The PDK used here is IHP SG13G2 with a modified .lib file: the timing, capacitance and power values were changed, while the .lef, .gds and wire RC files are unchanged. All results below are for the modified .lib, and differ from what the original PDK gives.

## src/rtl/pwm_drv_pkg.sv

```systemverilog
// Shared definitions for the PWM H-bridge driver: channel FSM encoding,
// derived timing constants and the width helper.
package pwm_drv_pkg;

    typedef enum logic [2:0] {
        IDLE = 3'd0,
        FWD  = 3'd1,
        REV  = 3'd2,
        DEAD = 3'd3,
        STOP = 3'd4
    } chan_state_t;

    function automatic int clog2(input int value);
        int r;
        int v;
        r = 0;
        v = value - 1;
        while (v > 0) begin
            r++;
            v = v >>> 1;
        end
        return r;
    endfunction

    function automatic int calc_period(input int clk_freq, input int pwm_freq);
        return clk_freq / pwm_freq - 1;
    endfunction

    function automatic int calc_thr(input int pct, input int period);
        return pct * (period + 1) / 100;
    endfunction

    localparam int PWM_PERIOD = calc_period(27_000_000, 27_000);
    localparam int THR_MIN    = calc_thr(20, PWM_PERIOD);
    localparam int THR_MAX    = calc_thr(80, PWM_PERIOD);

endpackage

```

## src/rtl/pwm_chan_ctrl.sv

```systemverilog
// One motor channel: command capture, magnitude/threshold pipeline, slew-limited
// shadow threshold, direction FSM with dead time, and registered bridge outputs.
module pwm_chan_ctrl
    import pwm_drv_pkg::*;
#(
    parameter int DATA_WIDTH  = 16,
    parameter int CNT_W       = 10,
    parameter int THR_LO      = 200,
    parameter int THR_HI      = 800,
    parameter int CMD_MAX     = 1024,
    parameter int DEADBAND    = 8,
    parameter int DEAD_CYCLES = 27,
    parameter int SLEW_STEP   = 50
) (
    input  logic                  clk,
    input  logic                  rst,
    input  logic                  beat_en,
    input  logic [DATA_WIDTH-1:0] beat_data,
    input  logic [CNT_W-1:0]      cnt,
    input  logic                  wrap,
    input  logic                  stop,
    input  logic                  brake_mode,
    output logic                  in1,
    output logic                  in2,
    output logic                  busy
);

    localparam int PROD_W = DATA_WIDTH + clog2(THR_HI);
    localparam int DEAD_W = clog2(DEAD_CYCLES + 1);

    localparam logic [DATA_WIDTH-1:0] MOST_NEG    = {1'b1, {(DATA_WIDTH-1){1'b0}}};
    localparam logic [DATA_WIDTH-1:0] MAG_POS_MAX = {1'b0, {(DATA_WIDTH-1){1'b1}}};
    localparam logic [DATA_WIDTH-1:0] MAG_CLAMP   = DATA_WIDTH'(CMD_MAX);
    localparam logic [DATA_WIDTH-1:0] MAG_DB      = DATA_WIDTH'(DEADBAND);
    localparam logic [CNT_W-1:0]      STEP        = CNT_W'(SLEW_STEP);

    logic [DATA_WIDTH-1:0] cmd;
    logic [DATA_WIDTH-1:0] abs_v;
    logic [DATA_WIDTH-1:0] mag_v;
    logic [DATA_WIDTH-1:0] mag;
    logic                  sign_m;
    logic [PROD_W-1:0]     prod;
    logic [CNT_W-1:0]      target_v;
    logic [CNT_W-1:0]      target;
    logic                  sign_t;
    logic [CNT_W-1:0]      active;
    logic [CNT_W-1:0]      slew_v;
    logic                  hold_zero;
    chan_state_t           state;
    chan_state_t           state_nxt;
    logic [DEAD_W-1:0]     dead_cnt;
    logic [DEAD_W-1:0]     dead_nxt;

    // The most-negative command has no positive twin, so it saturates first.
    always_comb begin
        abs_v = cmd;
        if (cmd == MOST_NEG) begin
            abs_v = MAG_POS_MAX;
        end else if (cmd[DATA_WIDTH-1]) begin
            abs_v = (~cmd) + DATA_WIDTH'(1);
        end
        mag_v = abs_v;
        if (abs_v > MAG_CLAMP) begin
            mag_v = MAG_CLAMP;
        end
        if (abs_v < MAG_DB) begin
            mag_v = '0;
        end
    end

    always_comb begin
        prod     = PROD_W'(mag) * PROD_W'(THR_HI - THR_LO);
        target_v = '0;
        if (mag != '0) begin
            target_v = CNT_W'(THR_LO) + CNT_W'(prod / PROD_W'(CMD_MAX));
        end
    end

    always_ff @(posedge clk) begin
        if (rst) begin
            cmd    <= '0;
            mag    <= '0;
            sign_m <= 1'b0;
            target <= '0;
            sign_t <= 1'b0;
        end else begin
            if (beat_en) begin
                cmd <= beat_data;
            end
            mag    <= mag_v;
            sign_m <= cmd[DATA_WIDTH-1];
            target <= target_v;
            sign_t <= sign_m;
        end
    end

    // Candidate threshold for the next wrap; never steps past the target.
    always_comb begin
        slew_v = active;
        if (SLEW_STEP == 0) begin
            slew_v = target;
        end else if (target > active) begin
            slew_v = ((target - active) > STEP) ? active + STEP : target;
        end else if (active > target) begin
            slew_v = ((active - target) > STEP) ? active - STEP : target;
        end
    end

    always_comb begin
        state_nxt = state;
        dead_nxt  = dead_cnt;
        unique case (state)
            IDLE: begin
                if (wrap && (slew_v != '0)) begin
                    state_nxt = sign_t ? REV : FWD;
                end
            end
            FWD: begin
                if (sign_t) begin
                    state_nxt = DEAD;
                    dead_nxt  = DEAD_W'(DEAD_CYCLES - 1);
                end else if (wrap && (slew_v == '0)) begin
                    state_nxt = IDLE;
                end
            end
            REV: begin
                if (!sign_t) begin
                    state_nxt = DEAD;
                    dead_nxt  = DEAD_W'(DEAD_CYCLES - 1);
                end else if (wrap && (slew_v == '0)) begin
                    state_nxt = IDLE;
                end
            end
            DEAD: begin
                if (dead_cnt == '0) begin
                    if (target == '0) begin
                        state_nxt = IDLE;
                    end else begin
                        state_nxt = sign_t ? REV : FWD;
                    end
                end else begin
                    dead_nxt = dead_cnt - DEAD_W'(1);
                end
            end
            STOP: begin
                if (!stop) begin
                    state_nxt = IDLE;
                end
            end
            default: state_nxt = IDLE;
        endcase
        if (stop) begin
            state_nxt = STOP;
        end
        hold_zero = (state_nxt == DEAD) || (state_nxt == STOP) || (state == STOP);
    end

    always_ff @(posedge clk) begin
        if (rst) begin
            state    <= IDLE;
            dead_cnt <= '0;
            active   <= '0;
        end else begin
            state    <= state_nxt;
            dead_cnt <= dead_nxt;
            if (hold_zero) begin
                active <= '0;
            end else if (wrap) begin
                active <= slew_v;
            end
        end
    end

    always_ff @(posedge clk) begin
        if (rst) begin
            in1  <= 1'b0;
            in2  <= 1'b0;
            busy <= 1'b0;
        end else begin
            in1  <= 1'b0;
            in2  <= 1'b0;
            busy <= (state == DEAD);
            unique case (state)
                FWD:     in1 <= (cnt < active);
                REV:     in2 <= (cnt < active);
                STOP: begin
                    in1 <= brake_mode;
                    in2 <= brake_mode;
                end
                default: ;
            endcase
        end
    end

endmodule

```

## src/rtl/pwm_hbridge_driver.sv

```systemverilog
// Multi-channel PID-to-H-bridge PWM driver: shared period counter, beat
// address decode, and one pwm_chan_ctrl per motor.
module pwm_hbridge_driver
    import pwm_drv_pkg::*;
#(
    parameter int NUM_CHN      = 4,
    parameter int DATA_WIDTH   = 16,
    parameter int CHN_WIDTH    = 3,
    parameter int CLK_FREQ     = 27_000_000,
    parameter int PWM_FREQ     = 27_000,
    parameter int DUTY_MIN_PCT = 20,
    parameter int DUTY_MAX_PCT = 80,
    parameter int CMD_MAX      = 1024,
    parameter int DEADBAND     = 8,
    parameter int DEAD_CYCLES  = 27,
    parameter int SLEW_STEP    = 50
) (
    input  logic                  clk,
    input  logic                  rst,
    input  logic                  u_valid,
    input  logic [CHN_WIDTH-1:0]  u_chn,
    input  logic [DATA_WIDTH-1:0] u_data,
    input  logic [NUM_CHN-1:0]    stop,
    input  logic                  brake_mode,
    output logic [NUM_CHN-1:0]    motor_in1,
    output logic [NUM_CHN-1:0]    motor_in2,
    output logic                  period_start,
    output logic [NUM_CHN-1:0]    dir_busy
);

    localparam int CNT_MAX = calc_period(CLK_FREQ, PWM_FREQ);
    localparam int THR_LO  = calc_thr(DUTY_MIN_PCT, CNT_MAX);
    localparam int THR_HI  = calc_thr(DUTY_MAX_PCT, CNT_MAX);
    // One extra code so a 100% threshold still fits beside the counter.
    localparam int CNT_W   = clog2(CNT_MAX + 2);

    logic [CNT_W-1:0]   cnt;
    logic               wrap;
    logic               chn_ok;
    logic [NUM_CHN-1:0] beat_en;

    assign wrap   = (cnt == CNT_W'(CNT_MAX));
    assign chn_ok = (int'(u_chn) < NUM_CHN);

    always_ff @(posedge clk) begin
        if (rst) begin
            cnt          <= '0;
            period_start <= 1'b0;
        end else begin
            cnt          <= wrap ? '0 : cnt + CNT_W'(1);
            period_start <= (cnt == '0);
        end
    end

    for (genvar g = 0; g < NUM_CHN; g++) begin : g_chan
        assign beat_en[g] = u_valid && chn_ok && (u_chn == CHN_WIDTH'(g));

        pwm_chan_ctrl #(
            .DATA_WIDTH (DATA_WIDTH),
            .CNT_W      (CNT_W),
            .THR_LO     (THR_LO),
            .THR_HI     (THR_HI),
            .CMD_MAX    (CMD_MAX),
            .DEADBAND   (DEADBAND),
            .DEAD_CYCLES(DEAD_CYCLES),
            .SLEW_STEP  (SLEW_STEP)
        ) u_chan (
            .clk       (clk),
            .rst       (rst),
            .beat_en   (beat_en[g]),
            .beat_data (u_data),
            .cnt       (cnt),
            .wrap      (wrap),
            .stop      (stop[g]),
            .brake_mode(brake_mode),
            .in1       (motor_in1[g]),
            .in2       (motor_in2[g]),
            .busy      (dir_busy[g])
        );
    end

endmodule
```

## config.mk

```make
export PLATFORM = ihp-sg13g2
export DESIGN_NAME = pwm_hbridge_driver
export DESIGN_NICKNAME = d
export VERILOG_FILES = /design/src/rtl/pwm_drv_pkg.sv /design/src/rtl/pwm_chan_ctrl.sv /design/src/rtl/pwm_hbridge_driver.sv
export SDC_FILE = /design/constraint.sdc
export NUM_CORES = 1
export LEC_CHECK = 0
export ABC_AREA = 1
export BUFFER_PORTS_ARGS = -buffer_cell sg13g2_buf_4
export CAP_MARGIN = 20
export CORE_ASPECT_RATIO = 1.75
export CORE_MARGIN = 22
export CORE_UTILIZATION = 45
export DETAILED_ROUTE_END_ITERATION = 6
export GPL_ROUTABILITY_DRIVEN = 0
export LIB_FILES = /design/modified/sg13g2_stdcell_typ_1p20V_25C.lib
export MAX_ROUTING_LAYER = Metal4
export PLACE_DENSITY = 0.66
export RECOVER_POWER = 50
export SYNTH_ARGS = -nofsm -noshare
export SYNTH_HDL_FRONTEND = slang
export SYNTH_HIERARCHICAL = 1
export SYNTH_SLANG_ARGS = --single-unit
```

## constraint.sdc

```tcl
create_clock -name clk -period 8.4 [get_ports clk]
set_clock_uncertainty 0.2 [all_clocks]
set_input_delay 0.84 -clock clk [delete_from_list [all_inputs] [get_ports clk]]
set_output_delay 0.84 -clock clk [all_outputs]
set_load 0.005 [all_outputs]
```

## ihp-sg13g2_excerpts/config.mk

```make
# Some lines of ihp-sg13g2/config.mk
# The design's config.mk overrides what is set with ?=.
export DONT_USE_CELLS += \
sg13g2_lgcp_1 \
sg13g2_sighold \
sg13g2_slgcp_1 \
sg13g2_dfrbp_2
export IO_PLACER_V ?= Metal2
export IO_PLACER_H ?= Metal3
export MIN_ROUTING_LAYER    ?= Metal2
export MAX_ROUTING_LAYER    ?= Metal5
```

## ihp-sg13g2_excerpts/tech.lef

```lef
# Some lines of ihp-sg13g2/lef/sg13g2_tech.lef
LAYER Metal2
  TYPE ROUTING ;
  DIRECTION VERTICAL ;
  PITCH 0.48 ;
  WIDTH 0.20 ;
END Metal2
LAYER Metal3
  TYPE ROUTING ;
  DIRECTION HORIZONTAL ;
  PITCH 0.42 ;
  WIDTH 0.20 ;
END Metal3
LAYER Metal4
  TYPE ROUTING ;
  DIRECTION VERTICAL ;
  PITCH 0.48 ;
  WIDTH 0.20 ;
END Metal4
LAYER Metal5
  TYPE ROUTING ;
  DIRECTION HORIZONTAL ;
  PITCH 0.42 ;
  WIDTH 0.20 ;
END Metal5
# Some lines of ihp-sg13g2/lef/sg13g2_stdcell.lef
SITE CoreSite
  CLASS CORE ;
  SIZE 0.48 BY 3.78 ;
END CoreSite
```

## ihp-sg13g2_excerpts/setRC.tcl

```tcl
# Some lines of ihp-sg13g2/setRC.tcl
# Resistance in kohm and capacitance in pF, per um of wire. Final timing uses extracted values instead.
set_layer_rc -layer Metal2 -resistance 2.53519E-03 -capacitance 1.69121E-04
set_layer_rc -layer Metal3 -resistance 1.54329E-03 -capacitance 1.82832E-04
set_layer_rc -layer Metal4 -resistance 6.31424E-04 -capacitance 1.66454E-04
set_layer_rc -layer Metal5 -resistance 6.84051E-04 -capacitance 8.57431E-05
set_wire_rc -signal -resistance 2.07259E-03 -capacitance 1.73072E-04
set_wire_rc -clock -resistance 2.48603E-03 -capacitance 1.44812E-04
```

## ihp-sg13g2_excerpts/modified/cells.lib

```liberty
/* modified .lib: these are not the original PDK's values */
/* An excerpt, not the whole library; the values are the modified ones that the flow read. Cells:
   for some kinds of gate, the type with the most instances after synthesis (run 1). Some cells of
   the worst setup path after synthesis (run 1) are included. Some of that path's arcs have their
   delay table, with only the index points near the path's slews and loads. The other tables are
   samples, cut to their first index points. Other cells, attributes and tables are omitted. */
/* /design/modified/sg13g2_stdcell_typ_1p20V_25C.lib (modified) */
library (sg13g2_stdcell_typ_1p20V_25C) {
  delay_model : table_lookup;
  capacitive_load_unit (1,pf);
  leakage_power_unit : "1pW";
  time_unit : "1ns";
  voltage_unit : "1V";
  nom_voltage : 1.2;
  power_lut_template (POWER_7x7ds1) {
    variable_1 : input_transition_time;
    variable_2 : total_output_net_capacitance;
  }
  lu_table_template (TIMING_DELAY_7x7ds1) {
    variable_1 : input_net_transition;
    variable_2 : total_output_net_capacitance;
  }
  power_lut_template (passive_POWER_7x1ds1) {
    variable_1 : input_transition_time;
  }
  cell (sg13g2_a21oi_1) {
    area : 9.072;
    cell_leakage_power : 115.622;
    pin (Y) {
      direction : "output";
      function : "!((A1*A2)+B1)";
      timing () {
        related_pin : "A1";
        timing_sense : negative_unate;
        timing_type : combinational;
        cell_rise (TIMING_DELAY_7x7ds1) {
          index_1 ("0.0186, 0.0966, 0.174, 0.3294");
          index_2 ("0.001, 0.0234");
          values ( \
            "0.0572304, 0.218018", \
            "0.0886303, 0.257618", \
            "0.105819, 0.290911", \
            "0.127174, 0.349626" \
          );
        }
      }
      internal_power () {
        related_pin : "B1";
        rise_power (POWER_7x7ds1) {
          index_1 ("0.0186, 0.0966");
          index_2 ("0.001, 0.0234, 0.039");
          values ( \
            "0.00282212, 0.00338519, 0.00333325", \
            "0.00274732, 0.00307201, 0.00313245" \
          );
        }
      }
    }
    pin (A1) {
      direction : "input";
      capacitance : 0.00367698;
    }
    pin (A2) {
      direction : "input";
      capacitance : 0.00372038;
    }
    pin (B1) {
      direction : "input";
      capacitance : 0.00351151;
    }
  }
  cell (sg13g2_and2_1) {
    area : 9.072;
    cell_leakage_power : 79.8138;
    pin (X) {
      direction : "output";
      function : "(A*B)";
    }
    pin (A) {
      direction : "input";
      capacitance : 0.0022883;
    }
    pin (B) {
      direction : "input";
      capacitance : 0.00228251;
    }
  }
  cell (sg13g2_and3_2) {
    area : 12.7008;
    pin (X) {
      direction : "output";
      function : "(A*B*C)";
      timing () {
        related_pin : "A";
        timing_sense : positive_unate;
        timing_type : combinational;
        cell_rise (TIMING_DELAY_7x7ds1) {
          index_1 ("0.0186, 0.0966");
          index_2 ("0.001, 0.0468");
          values ( \
            "0.108697, 0.19462", \
            "0.142285, 0.228855" \
          );
        }
      }
    }
    pin (A) {
      direction : "input";
      capacitance : 0.00229901;
    }
    pin (B) {
      direction : "input";
      capacitance : 0.00227156;
    }
    pin (C) {
      direction : "input";
      capacitance : 0.00227506;
    }
  }
  cell (sg13g2_buf_1) {
    area : 7.2576;
    cell_leakage_power : 71.7061;
    pin (X) {
      direction : "output";
      function : "A";
    }
    pin (A) {
      direction : "input";
      capacitance : 0.00221812;
    }
  }
  cell (sg13g2_buf_4) {
    area : 14.5152;
    pin (X) {
      direction : "output";
      function : "A";
      timing () {
        related_pin : "A";
        timing_sense : positive_unate;
        timing_type : combinational;
        cell_fall (TIMING_DELAY_7x7ds1) {
          index_1 ("0.0186, 0.0966");
          index_2 ("0.001, 0.0936");
          values ( \
            "0.0718113, 0.145643", \
            "0.114822, 0.189813" \
          );
        }
      }
    }
    pin (A) {
      direction : "input";
      capacitance : 0.00362811;
    }
  }
  cell (sg13g2_dfrbpq_1) {
    area : 48.9888;
    cell_leakage_power : 265.468;
    pin (Q) {
      direction : "output";
      function : "IQ";
      timing () {
        related_pin : "CLK";
        timing_sense : non_unate;
        timing_type : rising_edge;
        cell_rise (TIMING_DELAY_7x7ds1) {
          index_1 ("0.0186, 0.0966");
          index_2 ("0.001, 0.0234");
          values ( \
            "0.190701, 0.270298", \
            "0.236537, 0.316836" \
          );
        }
      }
    }
    pin (CLK) {
      direction : "input";
      capacitance : 0.00310204;
      internal_power () {
        rise_power (passive_POWER_7x1ds1) {
          index_1 ("0.0186, 0.0966");
          values ( \
            "0.0112677, 0.0108737" \
          );
        }
      }
    }
    pin (D) {
      direction : "input";
      capacitance : 0.00158997;
    }
    pin (RESET_B) {
      direction : "input";
      capacitance : 0.00569706;
    }
    ff (IQ,IQN) {
      clear : "RESET_B'";
      clocked_on : "CLK";
      next_state : "D";
    }
  }
  cell (sg13g2_inv_1) {
    area : 5.4432;
    cell_leakage_power : 34.0217;
    pin (Y) {
      direction : "output";
      function : "!(A)";
    }
    pin (A) {
      direction : "input";
      capacitance : 0.00295347;
    }
  }
  cell (sg13g2_inv_2) {
    area : 7.2576;
    pin (Y) {
      direction : "output";
      function : "!(A)";
      timing () {
        related_pin : "A";
        timing_sense : negative_unate;
        timing_type : combinational;
        cell_fall (TIMING_DELAY_7x7ds1) {
          index_1 ("0.0186, 0.0966, 0.174");
          index_2 ("0.001, 0.0468");
          values ( \
            "0.0179949, 0.0745336", \
            "0.0355868, 0.121939", \
            "0.0446807, 0.157238" \
          );
        }
      }
    }
    pin (A) {
      direction : "input";
      capacitance : 0.00584513;
    }
  }
  cell (sg13g2_nand2_1) {
    area : 7.2576;
    cell_leakage_power : 52.8096;
    pin (Y) {
      direction : "output";
      function : "!(A*B)";
    }
    pin (A) {
      direction : "input";
      capacitance : 0.00334768;
    }
    pin (B) {
      direction : "input";
      capacitance : 0.00345462;
    }
  }
  cell (sg13g2_nand2_2) {
    area : 10.8864;
    pin (Y) {
      direction : "output";
      function : "!(A*B)";
      timing () {
        related_pin : "A";
        timing_sense : negative_unate;
        timing_type : combinational;
        cell_rise (TIMING_DELAY_7x7ds1) {
          index_1 ("0.0186, 0.0966");
          index_2 ("0.001, 0.0468");
          values ( \
            "0.0320983, 0.136108", \
            "0.0611859, 0.203083" \
          );
        }
      }
    }
    pin (A) {
      direction : "input";
      capacitance : 0.00648628;
    }
    pin (B) {
      direction : "input";
      capacitance : 0.00662723;
    }
  }
  cell (sg13g2_nor2_1) {
    area : 7.2576;
    cell_leakage_power : 42.291;
    pin (Y) {
      direction : "output";
      function : "!(A+B)";
      timing () {
        related_pin : "B";
        timing_sense : negative_unate;
        timing_type : combinational;
        cell_fall (TIMING_DELAY_7x7ds1) {
          index_1 ("0.0186, 0.0966, 0.174");
          index_2 ("0.001, 0.0234");
          values ( \
            "0.031153, 0.104712", \
            "0.061339, 0.170089", \
            "0.0774519, 0.218903" \
          );
        }
      }
    }
    pin (A) {
      direction : "input";
      capacitance : 0.00346638;
    }
    pin (B) {
      direction : "input";
      capacitance : 0.00332773;
    }
  }
  cell (sg13g2_o21ai_1) {
    area : 9.072;
    cell_leakage_power : 91.1808;
    pin (Y) {
      direction : "output";
      function : "!((A1+A2)*B1)";
      timing () {
        related_pin : "A1";
        timing_sense : negative_unate;
        timing_type : combinational;
        cell_rise (TIMING_DELAY_7x7ds1) {
          index_1 ("0.0186, 0.0966");
          index_2 ("0.001, 0.0234, 0.039");
          values ( \
            "0.100931, 0.337677, 0.499786", \
            "0.143976, 0.386608, 0.549145" \
          );
        }
      }
    }
    pin (A1) {
      direction : "input";
      capacitance : 0.00330412;
    }
    pin (A2) {
      direction : "input";
      capacitance : 0.00327379;
    }
    pin (B1) {
      direction : "input";
      capacitance : 0.00314544;
    }
  }
  cell (sg13g2_or3_1) {
    area : 12.7008;
    cell_leakage_power : 68.2769;
    pin (X) {
      direction : "output";
      function : "(A+B+C)";
      timing () {
        related_pin : "B";
        timing_sense : positive_unate;
        timing_type : combinational;
        cell_fall (TIMING_DELAY_7x7ds1) {
          index_1 ("0.0186, 0.0966, 0.174");
          index_2 ("0.001, 0.0234");
          values ( \
            "0.120421, 0.190908", \
            "0.146896, 0.217635", \
            "0.166539, 0.238766" \
          );
        }
      }
    }
    pin (A) {
      direction : "input";
      capacitance : 0.00277583;
    }
    pin (B) {
      direction : "input";
      capacitance : 0.00270456;
    }
    pin (C) {
      direction : "input";
      capacitance : 0.0025713;
    }
  }
  cell (sg13g2_tiehi) {
    area : 7.2576;
    cell_leakage_power : 36.001;
    pin (L_HI) {
      direction : "output";
      function : "1";
    }
  }
  cell (sg13g2_xnor2_1) {
    area : 14.5152;
    cell_leakage_power : 155.814;
    pin (Y) {
      direction : "output";
      function : "!(A^B)";
      timing () {
        related_pin : "A";
        timing_sense : non_unate;
        timing_type : combinational;
        cell_rise (TIMING_DELAY_7x7ds1) {
          index_1 ("0.0186, 0.0966, 0.174");
          index_2 ("0.001, 0.0234");
          values ( \
            "0.0669072, 0.22929", \
            "0.100783, 0.268857", \
            "0.121828, 0.303031" \
          );
        }
      }
      internal_power () {
        related_pin : "B";
        rise_power (POWER_7x7ds1) {
          index_1 ("0.0186, 0.0966, 0.174");
          index_2 ("0.001, 0.0234, 0.039");
          values ( \
            "0.0121706, 0.01212, 0.0118439", \
            "0.0116547, 0.0118959, 0.0118373", \
            "0.0116633, 0.0119173, 0.0118331" \
          );
        }
      }
    }
    pin (A) {
      direction : "input";
      capacitance : 0.00702724;
    }
    pin (B) {
      direction : "input";
      capacitance : 0.00636039;
    }
  }
}
```

Results with the modified .lib:
# Use of the excerpt's cells after synthesis (run 1)
[synth_cell_usage] cell="inv_1" n=509 area_um2=2770.6
[synth_cell_usage] cell="a21oi_1" n=468 area_um2=4245.7
[synth_cell_usage] cell="nor2_1" n=456 area_um2=3309.5
[synth_cell_usage] cell="nand2_1" n=298 area_um2=2162.8
[synth_cell_usage] cell="dfrbpq_1" n=267 area_um2=13080.0
[synth_cell_usage] cell="xnor2_1" n=263 area_um2=3817.5
[synth_cell_usage] cell="o21ai_1" n=200 area_um2=1814.4
[synth_cell_usage] cell="and2_1" n=102 area_um2=925.3
[synth_cell_usage] cell="buf_1" n=73 area_um2=529.8
[synth_cell_usage] cell="or3_1" n=61 area_um2=774.7
[synth_cell_usage] cell="inv_2" n=34 area_um2=246.8
[synth_cell_usage] cell="buf_4" n=21 area_um2=304.8
[synth_cell_usage] cell="nand2_2" n=15 area_um2=163.3
[synth_cell_usage] cell="and3_2" n=7 area_um2=88.9
[synth_cell_usage] cell="tiehi" n=5 area_um2=36.3
[synth_cell_usage] cell="types not in the excerpt (28)" n=748 area_um2=8683.8
[synth_cell_usage] cell="all cells" n=3527 area_um2=42954.2

# Worst setup path after synthesis (run 1), arc by arc
# Ideal clock, no wire load.
[synth_path_start] path_kind="reg-to-reg" launch_clock_arrival_ns=0.0000
[synth_path_arcs] cell="dfrbpq_1" pins="CLK->Q" edge_in_out="rise->rise" in_slew_ns=0.0000 fanout=1 load_pF=0.0085 cell_delay_ns=0.2065 t_out_ns=0.2065
[synth_path_arcs] cell="buf_8" pins="A->X" edge_in_out="rise->rise" in_slew_ns=0.0562 fanout=7 load_pF=0.0290 cell_delay_ns=0.0979 t_out_ns=0.3044
[synth_path_arcs] cell="inv_2" pins="A->Y" edge_in_out="rise->fall" in_slew_ns=0.0340 fanout=4 load_pF=0.0167 cell_delay_ns=0.0429 t_out_ns=0.3473
[synth_path_arcs] cell="nor2_2" pins="B->Y" edge_in_out="fall->rise" in_slew_ns=0.0350 fanout=4 load_pF=0.0128 cell_delay_ns=0.1034 t_out_ns=0.4507
[synth_path_arcs] cell="nor2_1" pins="B->Y" edge_in_out="rise->fall" in_slew_ns=0.1029 fanout=2 load_pF=0.0096 cell_delay_ns=0.1054 t_out_ns=0.5560
[synth_path_arcs] cell="nand2_2" pins="A->Y" edge_in_out="fall->rise" in_slew_ns=0.0852 fanout=2 load_pF=0.0092 cell_delay_ns=0.0813 t_out_ns=0.6374
[synth_path_arcs] cell="inv_2" pins="A->Y" edge_in_out="rise->fall" in_slew_ns=0.0842 fanout=3 load_pF=0.0100 cell_delay_ns=0.0489 t_out_ns=0.6862
[synth_path_arcs] cell="a21oi_1" pins="A1->Y" edge_in_out="fall->rise" in_slew_ns=0.0339 fanout=2 load_pF=0.0098 cell_delay_ns=0.1272 t_out_ns=0.8134
[synth_path_arcs] cell="nor2b_1" pins="A->Y" edge_in_out="rise->fall" in_slew_ns=0.1352 fanout=1 load_pF=0.0062 cell_delay_ns=0.0984 t_out_ns=0.9119
[synth_path_arcs] cell="nor2_2" pins="B->Y" edge_in_out="fall->rise" in_slew_ns=0.0682 fanout=2 load_pF=0.0098 cell_delay_ns=0.1054 t_out_ns=1.0173
[synth_path_arcs] cell="nor2_1" pins="B->Y" edge_in_out="rise->fall" in_slew_ns=0.0936 fanout=1 load_pF=0.0063 cell_delay_ns=0.0856 t_out_ns=1.1029
[synth_path_arcs] cell="nor2b_2" pins="A->Y" edge_in_out="fall->rise" in_slew_ns=0.0628 fanout=2 load_pF=0.0099 cell_delay_ns=0.1002 t_out_ns=1.2031
[synth_path_arcs] cell="[3 not listed]"
[synth_path_arcs] cell="a21oi_2" pins="A1->Y" edge_in_out="fall->rise" in_slew_ns=0.0390 fanout=8 load_pF=0.0297 cell_delay_ns=0.1652 t_out_ns=1.6276
[synth_path_arcs] cell="nor2_2" pins="B->Y" edge_in_out="rise->fall" in_slew_ns=0.1858 fanout=4 load_pF=0.0120 cell_delay_ns=0.1167 t_out_ns=1.7443
[synth_path_arcs] cell="and3_1" pins="B->X" edge_in_out="fall->fall" in_slew_ns=0.1371 fanout=1 load_pF=0.0035 cell_delay_ns=0.1181 t_out_ns=1.8624
[synth_path_arcs] cell="buf_4" pins="A->X" edge_in_out="fall->fall" in_slew_ns=0.0256 fanout=5 load_pF=0.0204 cell_delay_ns=0.0912 t_out_ns=1.9536
[synth_path_arcs] cell="nor2_2" pins="A->Y" edge_in_out="fall->rise" in_slew_ns=0.0353 fanout=6 load_pF=0.0236 cell_delay_ns=0.1609 t_out_ns=2.1144
[synth_path_arcs] cell="nor2_1" pins="B->Y" edge_in_out="rise->fall" in_slew_ns=0.1660 fanout=1 load_pF=0.0027 cell_delay_ns=0.0860 t_out_ns=2.2005
[synth_path_arcs] cell="or3_1" pins="B->X" edge_in_out="fall->fall" in_slew_ns=0.0600 fanout=2 load_pF=0.0064 cell_delay_ns=0.1515 t_out_ns=2.3520
[synth_path_arcs] cell="nor2_1" pins="A->Y" edge_in_out="fall->rise" in_slew_ns=0.0419 fanout=1 load_pF=0.0023 cell_delay_ns=0.0806 t_out_ns=2.4325
[synth_path_arcs] cell="and3_2" pins="A->X" edge_in_out="rise->rise" in_slew_ns=0.0571 fanout=2 load_pF=0.0070 cell_delay_ns=0.1366 t_out_ns=2.5692
[synth_path_arcs] cell="nand3_1" pins="A->Y" edge_in_out="rise->fall" in_slew_ns=0.0408 fanout=2 load_pF=0.0070 cell_delay_ns=0.1391 t_out_ns=2.7083
[synth_path_arcs] cell="a21oi_1" pins="A1->Y" edge_in_out="fall->rise" in_slew_ns=0.3084 fanout=1 load_pF=0.0036 cell_delay_ns=0.1499 t_out_ns=2.8582
[synth_path_arcs] cell="a21oi_1" pins="A1->Y" edge_in_out="rise->fall" in_slew_ns=0.1003 fanout=1 load_pF=0.0016 cell_delay_ns=0.0884 t_out_ns=2.9466
[synth_path_end] arrival_time_ns=2.9466 t_required_ns=8.0409 setup_slack_ns=5.0943

Results with the modified .lib:
==> results of run 1 <==
logic make-up (layout without fill, tap and decap cells):
logic type / Yosys count / after routing / synth area share, %
flops: 267 / 267 / 30.5
compound gates: 767 / 767 / 17.1
other cells: 9 / 283 / 0.152
buf+inv: 696 / 739 / 11.1
xor+xnor: 343 / 343 / 11.6
simple gates: 1445 / 1445 / 29.7
Yosys cell counts (14+ instances only):
cell and number:
inv_2 34, nor2b_1 69, nor3_1 64, a21oi_1 468, and2_1 102, inv_4 14, nand2_2 15, nand3_1 39
nor2b_2 14, buf_1 73, dfrbpq_1 267, o21ai_1 200, buf_8 23, nor3_2 14, xnor2_1 263, nor4_1 23
inv_1 509, nand2b_1 35, or2_1 61, nand4_1 22, xor2_1 80, and3_1 67, or3_1 61, nor2_2 69
nor2_1 456, nand2_1 298, buf_4 21, buf_2 22, a22oi_1 45, a21oi_2 37
cell type report:
cell class,instances,area [µm²]
Inverter,557,3170
Sequential cell,267,13100
Fill cell,5918,47500
Clock buffer,50,2270
Multi-Input combinational cell,2555,25000
Timing Repair Buffer,132,1220
Tie cell,283,2050
sequential cells by signal (all words and copies together) (netlist names), 10 cells and up:
| name | flops |
|---|---|
| g_chan.u_chan/dead_cnt | 20 |
| cnt | 10 |
| g_chan.u_chan/active | 40 |
| g_chan.u_chan/mag | 60 |
| g_chan.u_chan/state | 12 |
| g_chan.u_chan/target | 40 |
| g_chan.u_chan/cmd | 64 |
layer usage:
layer,vias up,track usage (%)
Metal5,-,-
Metal4,0,0.359
Metal3,624,10.2
Metal2,9555,24.7
Metal1,11800,-
per-stage QoR:
step | total power (µW) | instance area (µm²)
2_1_floorplan | 3240 | 44900
3_3_place_gp | 3500 | 44600
3_5_place_dp | 3500 | 44600
4_1_cts | 4760 | 46900
5_1_grt | 4990 | 46800
6_report | 4750 | 46800
power by group:
part           internal, µW  switching [µW]
clock                   821             428
combinational           693             915
sequential             1840            51.0
total                  3360            1390
layout by cell type (no fill, tap or decap), types with 33 or more instances in the layout:
master and count:
or3_1 61, nor3_1 65, a22oi_1 45, o21ai_1 200, inv_2 33, tiehi 267
nand2b_1 35, and3_1 67, nor2_1 457, and2_1 102, nor2_2 68, xor2_1 80
xnor2_1 263, a21oi_1 469, dfrbpq_1 267, inv_1 510, or2_1 61, nand3_1 39
nor2b_1 70, a21oi_2 36, buf_1 96, buf_16 50, nand2_1 299
worst max path at each step:
stage	endpoint	slack, ns	depth (start not counted)
after global placement	g_chan[1].u_chan/mag[7]$_SDFF_PP0_	4.06	16
final	g_chan[1].u_chan/mag[0]$_SDFF_PP0_	3.99	16
after CTS	g_chan[1].u_chan/mag[0]$_SDFF_PP0_	4.01	16
after detailed placement	g_chan[1].u_chan/mag[7]$_SDFF_PP0_	4.03	16
after global routing	g_chan[1].u_chan/mag[0]$_SDFF_PP0_	3.51	16
after floorplan	g_chan[1].u_chan/state[1]$_SDFF_PP0_	5.09	26
==> flow_summary.json, run 1 <==
{
  "period_share_pct": 52.5,
  "rr_startpoint": "g_chan[1].u_chan/cmd[0]$_SDFFE_PP0P_",
  "core_um2": 94400,
  "cts_setup_buffers": 0,
  "dr.pass1.iters": 5,
  "wl_metal2_um": 49000,
  "yosysSeqAreaShare_pct": 30.5,
  "grt_usage_pct": 11.6,
  "hold_violations": 0,
  "grt_overflow_total": 0,
  "row_count": 107,
  "max_freq_mhz": 227,
  "synthDistinctLibCells": 43,
  "status": "finished, final reports clean",
  "rrSetupSlack_ns": 3.99,
  "hold_end": "g_chan[0].u_chan/sign_t$_SDFF_PP0_",
  "grt_max_degree": 9,
  "grt_pass1_vias": 20700,
  "cp.arrival_ns": 4.37,
  "highest_layer": "Metal4",
  "setup_violations": 0,
  "path_delay_family": "simple AND/OR/NAND/NOR gates",
  "grt_pass1_wl_um": 128000,
  "vias_per_cell": 5.72,
  "min_from": "g_chan[0].u_chan/sign_m$_SDFF_PP0_",
  "startpoint": "g_chan[1].u_chan/cmd[0]$_SDFFE_PP0P_",
  "cellPowerDensity_nw_per_um2": 102,
  "worst_path_max_delay_cell": "nand4_1",
  "cts_num_sinks": 267,
  "slew_violations": 0,
  "cts_inserted_buffers": 43,
  "syn_avg_cell_area_um2": 12.2,
  "slowest_delay_ns": 0.59,
  "die_area_um2": 126000,
  "post_cts_resized": 0,
  "fin_util_pct": 49.6,
  "worst_slack_ns": 3.99,
  "first_iter_violations": 1182,
  "hold-path-cell-count": 1,
  "area_delta_synth_final_pct": 9.02,
  "whs_ns": 0.0961,
  "ys_ff_latch": 267,
  "io_buffers": 39,
  "dp_hpwl_um": 66700,
  "place_inst": 3794,
  "cts_tree": "done",
  "fanout_violations": 0,
  "path_clk_slew_ns": 0.03,
  "r2r_end": "g_chan[1].u_chan/mag[0]$_SDFF_PP0_",
  "root_buffer": "buf_16",
  "cap_violations": 0,
  "vdd_drop_max_mv": 5.44,
  "yosys.area.top_type": "dfrbpq_1",
  "fp.dieW_um": 278,
  "ctsLongestPathBuffers": 3,
  "wire_per_inst_um": 21.0,
  "critPathMostFrequentCell": "nor2_2",
  "metal4_wirelength_um": 4870,
  "worst_pin_slew_ns": 1.53,
  "postCtsHoldBufs": 0,
  "diodes": 0,
  "ys_warn_count": 7,
  "ant_nets": 0,
  "synth-main-ff-cell": "dfrbpq_1",
  "clk_latency_ns": 0.33,
  "period_needed_ns": 4.41,
  "drive_gt1_share_pct": 7.34,
  "p_leak_uw": 1.95,
  "drt-total-wl_um": 80800,
  "die_y_um": 453,
  "hold_class": "flop to flop",
  "slew_headroom_pct": 39.0,
  "nets": 3866,
  "critPathMaxFanout": 7,
  "critPathCaptureType": "flop",
  "metal3_length_um": 26900,
  "grt_antenna_before_repair": 0,
  "start_kind": "flop",
  "final_cells": 3844,
  "cp.required_ns": 8.36,
  "rsz0062_at_grt": "no",
  "cts.htree.levels": 3,
  "vias": 22000,
  "path_class": "flop to flop",
  "path_buf_inv": 1,
  "drc": 0,
  "yosysTopAreaCellShare_pct": 30.5,
  "tns_ns": 0,
  "netlist_area_um2": 43000,
  "cp_cell_sequence": "nor3_2 > nand3b_1 > nand2b_2 > nor2_2 > nand3_1 > nor2_2 > nand3b_1 > nor2_2 > nand4_1 > nand2_1 > nor2_1 > nand4_1 > nor2_1 > o21ai_1 > buf_1 > a21oi_2",
  "io_pins": 40,
  "netlist_instances": 3527,
  "start_util_pct": 45.5,
  "synthTopCellsByArea": "dfrbpq_1 30%, a21oi_1 9.9%, xnor2_1 8.9%",
  "post-place-ws_ns": 4.03,
  "r2r_cells": 16,
  "tapCellCount": 0
}
No activity file was read; power rests on OpenSTA's default activity.
==> run 2: changes to the inputs <==
clock period = 4.3 ns   (was 8.4 ns; I/O delays follow)
Results with the modified .lib:
==> flow_summary.json, run 2 (same netlist as run 1, synthesis figures left out) <==
{
  "nets": 3881,
  "tapCellCount": 0,
  "postCtsHoldBufs": 0,
  "hold_class": "flop to flop",
  "critPathMostFrequentCell": "nor2_2",
  "cp.required_ns": 4.26,
  "layout_common_cells": "511 x inv_1, 469 x a21oi_1, 456 x nor2_1, 299 x nand2_1",
  "dp_hpwl_um": 66400,
  "pwr-share-comb_pct": 33.7,
  "p_seq_share_pct": 40.0,
  "cp_cell_sequence": "nor3_2 > nand3b_1 > nand2b_2 > nor2_2 > nand3_1 > nor2_2 > nand3b_1 > nor2_2 > nand4_1 > buf_2 > o21ai_1 > a221oi_1 > nand2_2 > nor3_2 > o21ai_1 > buf_2 > a21oi_2",
  "drc": 0,
  "power_uw": 9270,
  "slew_headroom_pct": 55.3,
  "first_iter_violations": 1171,
  "rr_startpoint": "g_chan[1].u_chan/cmd[0]$_SDFFE_PP0P_",
  "cts_num_sinks": 267,
  "critPathMaxFanout": 7,
  "root_buffer": "buf_16",
  "cts_tree": "done",
  "path_class": "flop to flop",
  "startpoint": "g_chan[1].u_chan/cmd[0]$_SDFFE_PP0P_",
  "area_delta_synth_final_pct": 9.29,
  "io_pins": 40,
  "slew_violations": 0,
  "setup_violations": 0,
  "grt_overflow_total": 0,
  "dr.pass1.iters": 5,
  "max_freq_mhz": 254,
  "p_leak_uw": 1.96,
  "worst_slack_ns": 0.357,
  "internal-power_uw": 6560,
  "crit_path_end": "g_chan[1].u_chan/mag[6]$_SDFF_PP0_",
  "largest_registers": "g_chan.u_chan/cmd (64), g_chan.u_chan/mag (60)",
  "worst_path_max_delay_cell": "o21ai_1",
  "p_sw_share_pct": 29.2,
  "vias": 22100,
  "grt_pass1_vias": 20600,
  "ctsLongestPathBuffers": 3,
  "fillers": 5842,
  "start_kind": "flop",
  "rrSetupSlack_ns": 0.36,
  "cp.arrival_ns": 3.90,
  "ant_nets": 0,
  "drive_gt1_share_pct": 7.41,
  "slowest_delay_ns": 0.38,
  "hold_violations": 0,
  "place_inst": 3808,
  "start_util_pct": 45.5,
  "cts.htree.levels": 3,
  "grt_usage_pct": 11.5,
  "final_cells": 3859,
  "fin_util_pct": 49.8,
  "critPathCaptureType": "flop",
  "post-place-ws_ns": 0.272,
  "grt_antenna_before_repair": 0,
  "top_register": "g_chan.u_chan/cmd",
  "io_buffers": 39,
  "cts_inserted_buffers": 43,
  "vdd_drop_max_mv": 7.87,
  "fanout_violations": 0,
  "wire_per_inst_um": 20.8,
  "drt-total-wl_um": 80200,
  "row_count": 107,
  "worst_pin_slew_ns": 1.12,
  "vias_per_cell": 5.72,
  "tns_ns": 0,
  "cap_violations": 0,
  "period_share_pct": 91.7,
  "core_um2": 94400,
  "diodes": 0,
  "die_area_um2": 126000,
  "period_needed_ns": 3.94,
  "cellPowerDensity_nw_per_um2": 197,
  "grt_pass1_wl_um": 128000,
  "fp.dieW_um": 278,
  "path_clk_slew_ns": 0.03,
  "status": "finished, final reports clean",
  "largest_reg_flops": 64,
  "switchingPower_uw": 2710,
  "final_common_cell": "inv_1",
  "die_y_um": 453,
  "r2r_cells": 17,
  "p_clk_share_pct": 26.3,
  "r2r_end": "g_chan[1].u_chan/mag[6]$_SDFF_PP0_",
  "clk_latency_ns": 0.33,
  "grt_max_degree": 9
}
## run 2: cell types whose count changed in the layout (fill, tap and decap cells not counted)
| cell | change |
|---|---|
| buf_1 | +11 |
| buf_2 | +4 |
| buf_4 | -1 |
| dlygate4sd2_1 | +1 |
| inv_1 | +1 |
| inv_4 | -1 |
| nor2_1 | -1 |
| nor2_2 | +1 |
| nor2b_1 | -1 |
| nor2b_2 | +1 |
## run 2: layer usage
metal   GRT usage [%]  up-vias  wire [µm]
Metal5              -        -          0
Metal4          0.437        0       4590
Metal2           24.0     9639      48100
Metal1              -    11800          -
Metal3           10.4      591      27500
## run 2: critical path: cells and delay by family (launching register included)
kind	cells	cell delay (ns)
compound gates	4	0.62
flops	1	0.27
simple gates	11	2.23
buf+inv	2	0.47
## run 2: power groups by stage
stage	clock, µW	sequential, µW	combinational [µW]
2_1_floorplan	0	3690	2630
3_3_place_gp	0	3740	3090
3_5_place_dp	0	3740	3100
4_1_cts	2480	3710	3110
5_1_grt	2570	3720	3460
6_report	2440	3710	3130
## run 2: final cells by class
type                       count  area, µm²  area share [%]
tie                          283       2050            4.37
sequential                   267      13100            27.9
timing repair buffer         147       1340            2.84
inverter                     557       3160            6.74
clock buffer                  50       2270            4.83
multi-input combinational   2555      25000            53.4
## run 2: timing repair
action | in CTS | in global routing
setup buffers | 0 | 1
resized for setup | 0 | 1
endpoints found under the setup margin | 0 | 15
## run 2: worst min path at each step
stage,start,slack [ns],cells past startpoint,to
3_3_place_gp,g_chan[0].u_chan/sign_m$_SDFF_PP0_,0.09,1,g_chan[0].u_chan/sign_t$_SDFF_PP0_
3_5_place_dp,g_chan[3].u_chan/sign_m$_SDFF_PP0_,0.09,1,g_chan[3].u_chan/sign_t$_SDFF_PP0_
2_1_floorplan,g_chan[0].u_chan/sign_m$_SDFF_PP0_,0.09,1,g_chan[0].u_chan/sign_t$_SDFF_PP0_
6_report,g_chan[0].u_chan/sign_m$_SDFF_PP0_,0.10,1,g_chan[0].u_chan/sign_t$_SDFF_PP0_
5_1_grt,u_data[6],0.09,3,g_chan[2].u_chan/cmd[6]$_SDFFE_PP0P_
4_1_cts,rst,0.07,2,g_chan[1].u_chan/dead_cnt[1]$_SDFFE_PP0P_
## run 2: through the flow
step | hold WS [ns] | cell area [µm²]
after detailed placement | 0.0943 | 44700
after global routing | 0.0921 | 46900
after CTS | 0.0650 | 47000
after global placement | 0.0919 | 44700
after floorplan | 0.0893 | 44900
final | 0.100 | 46900
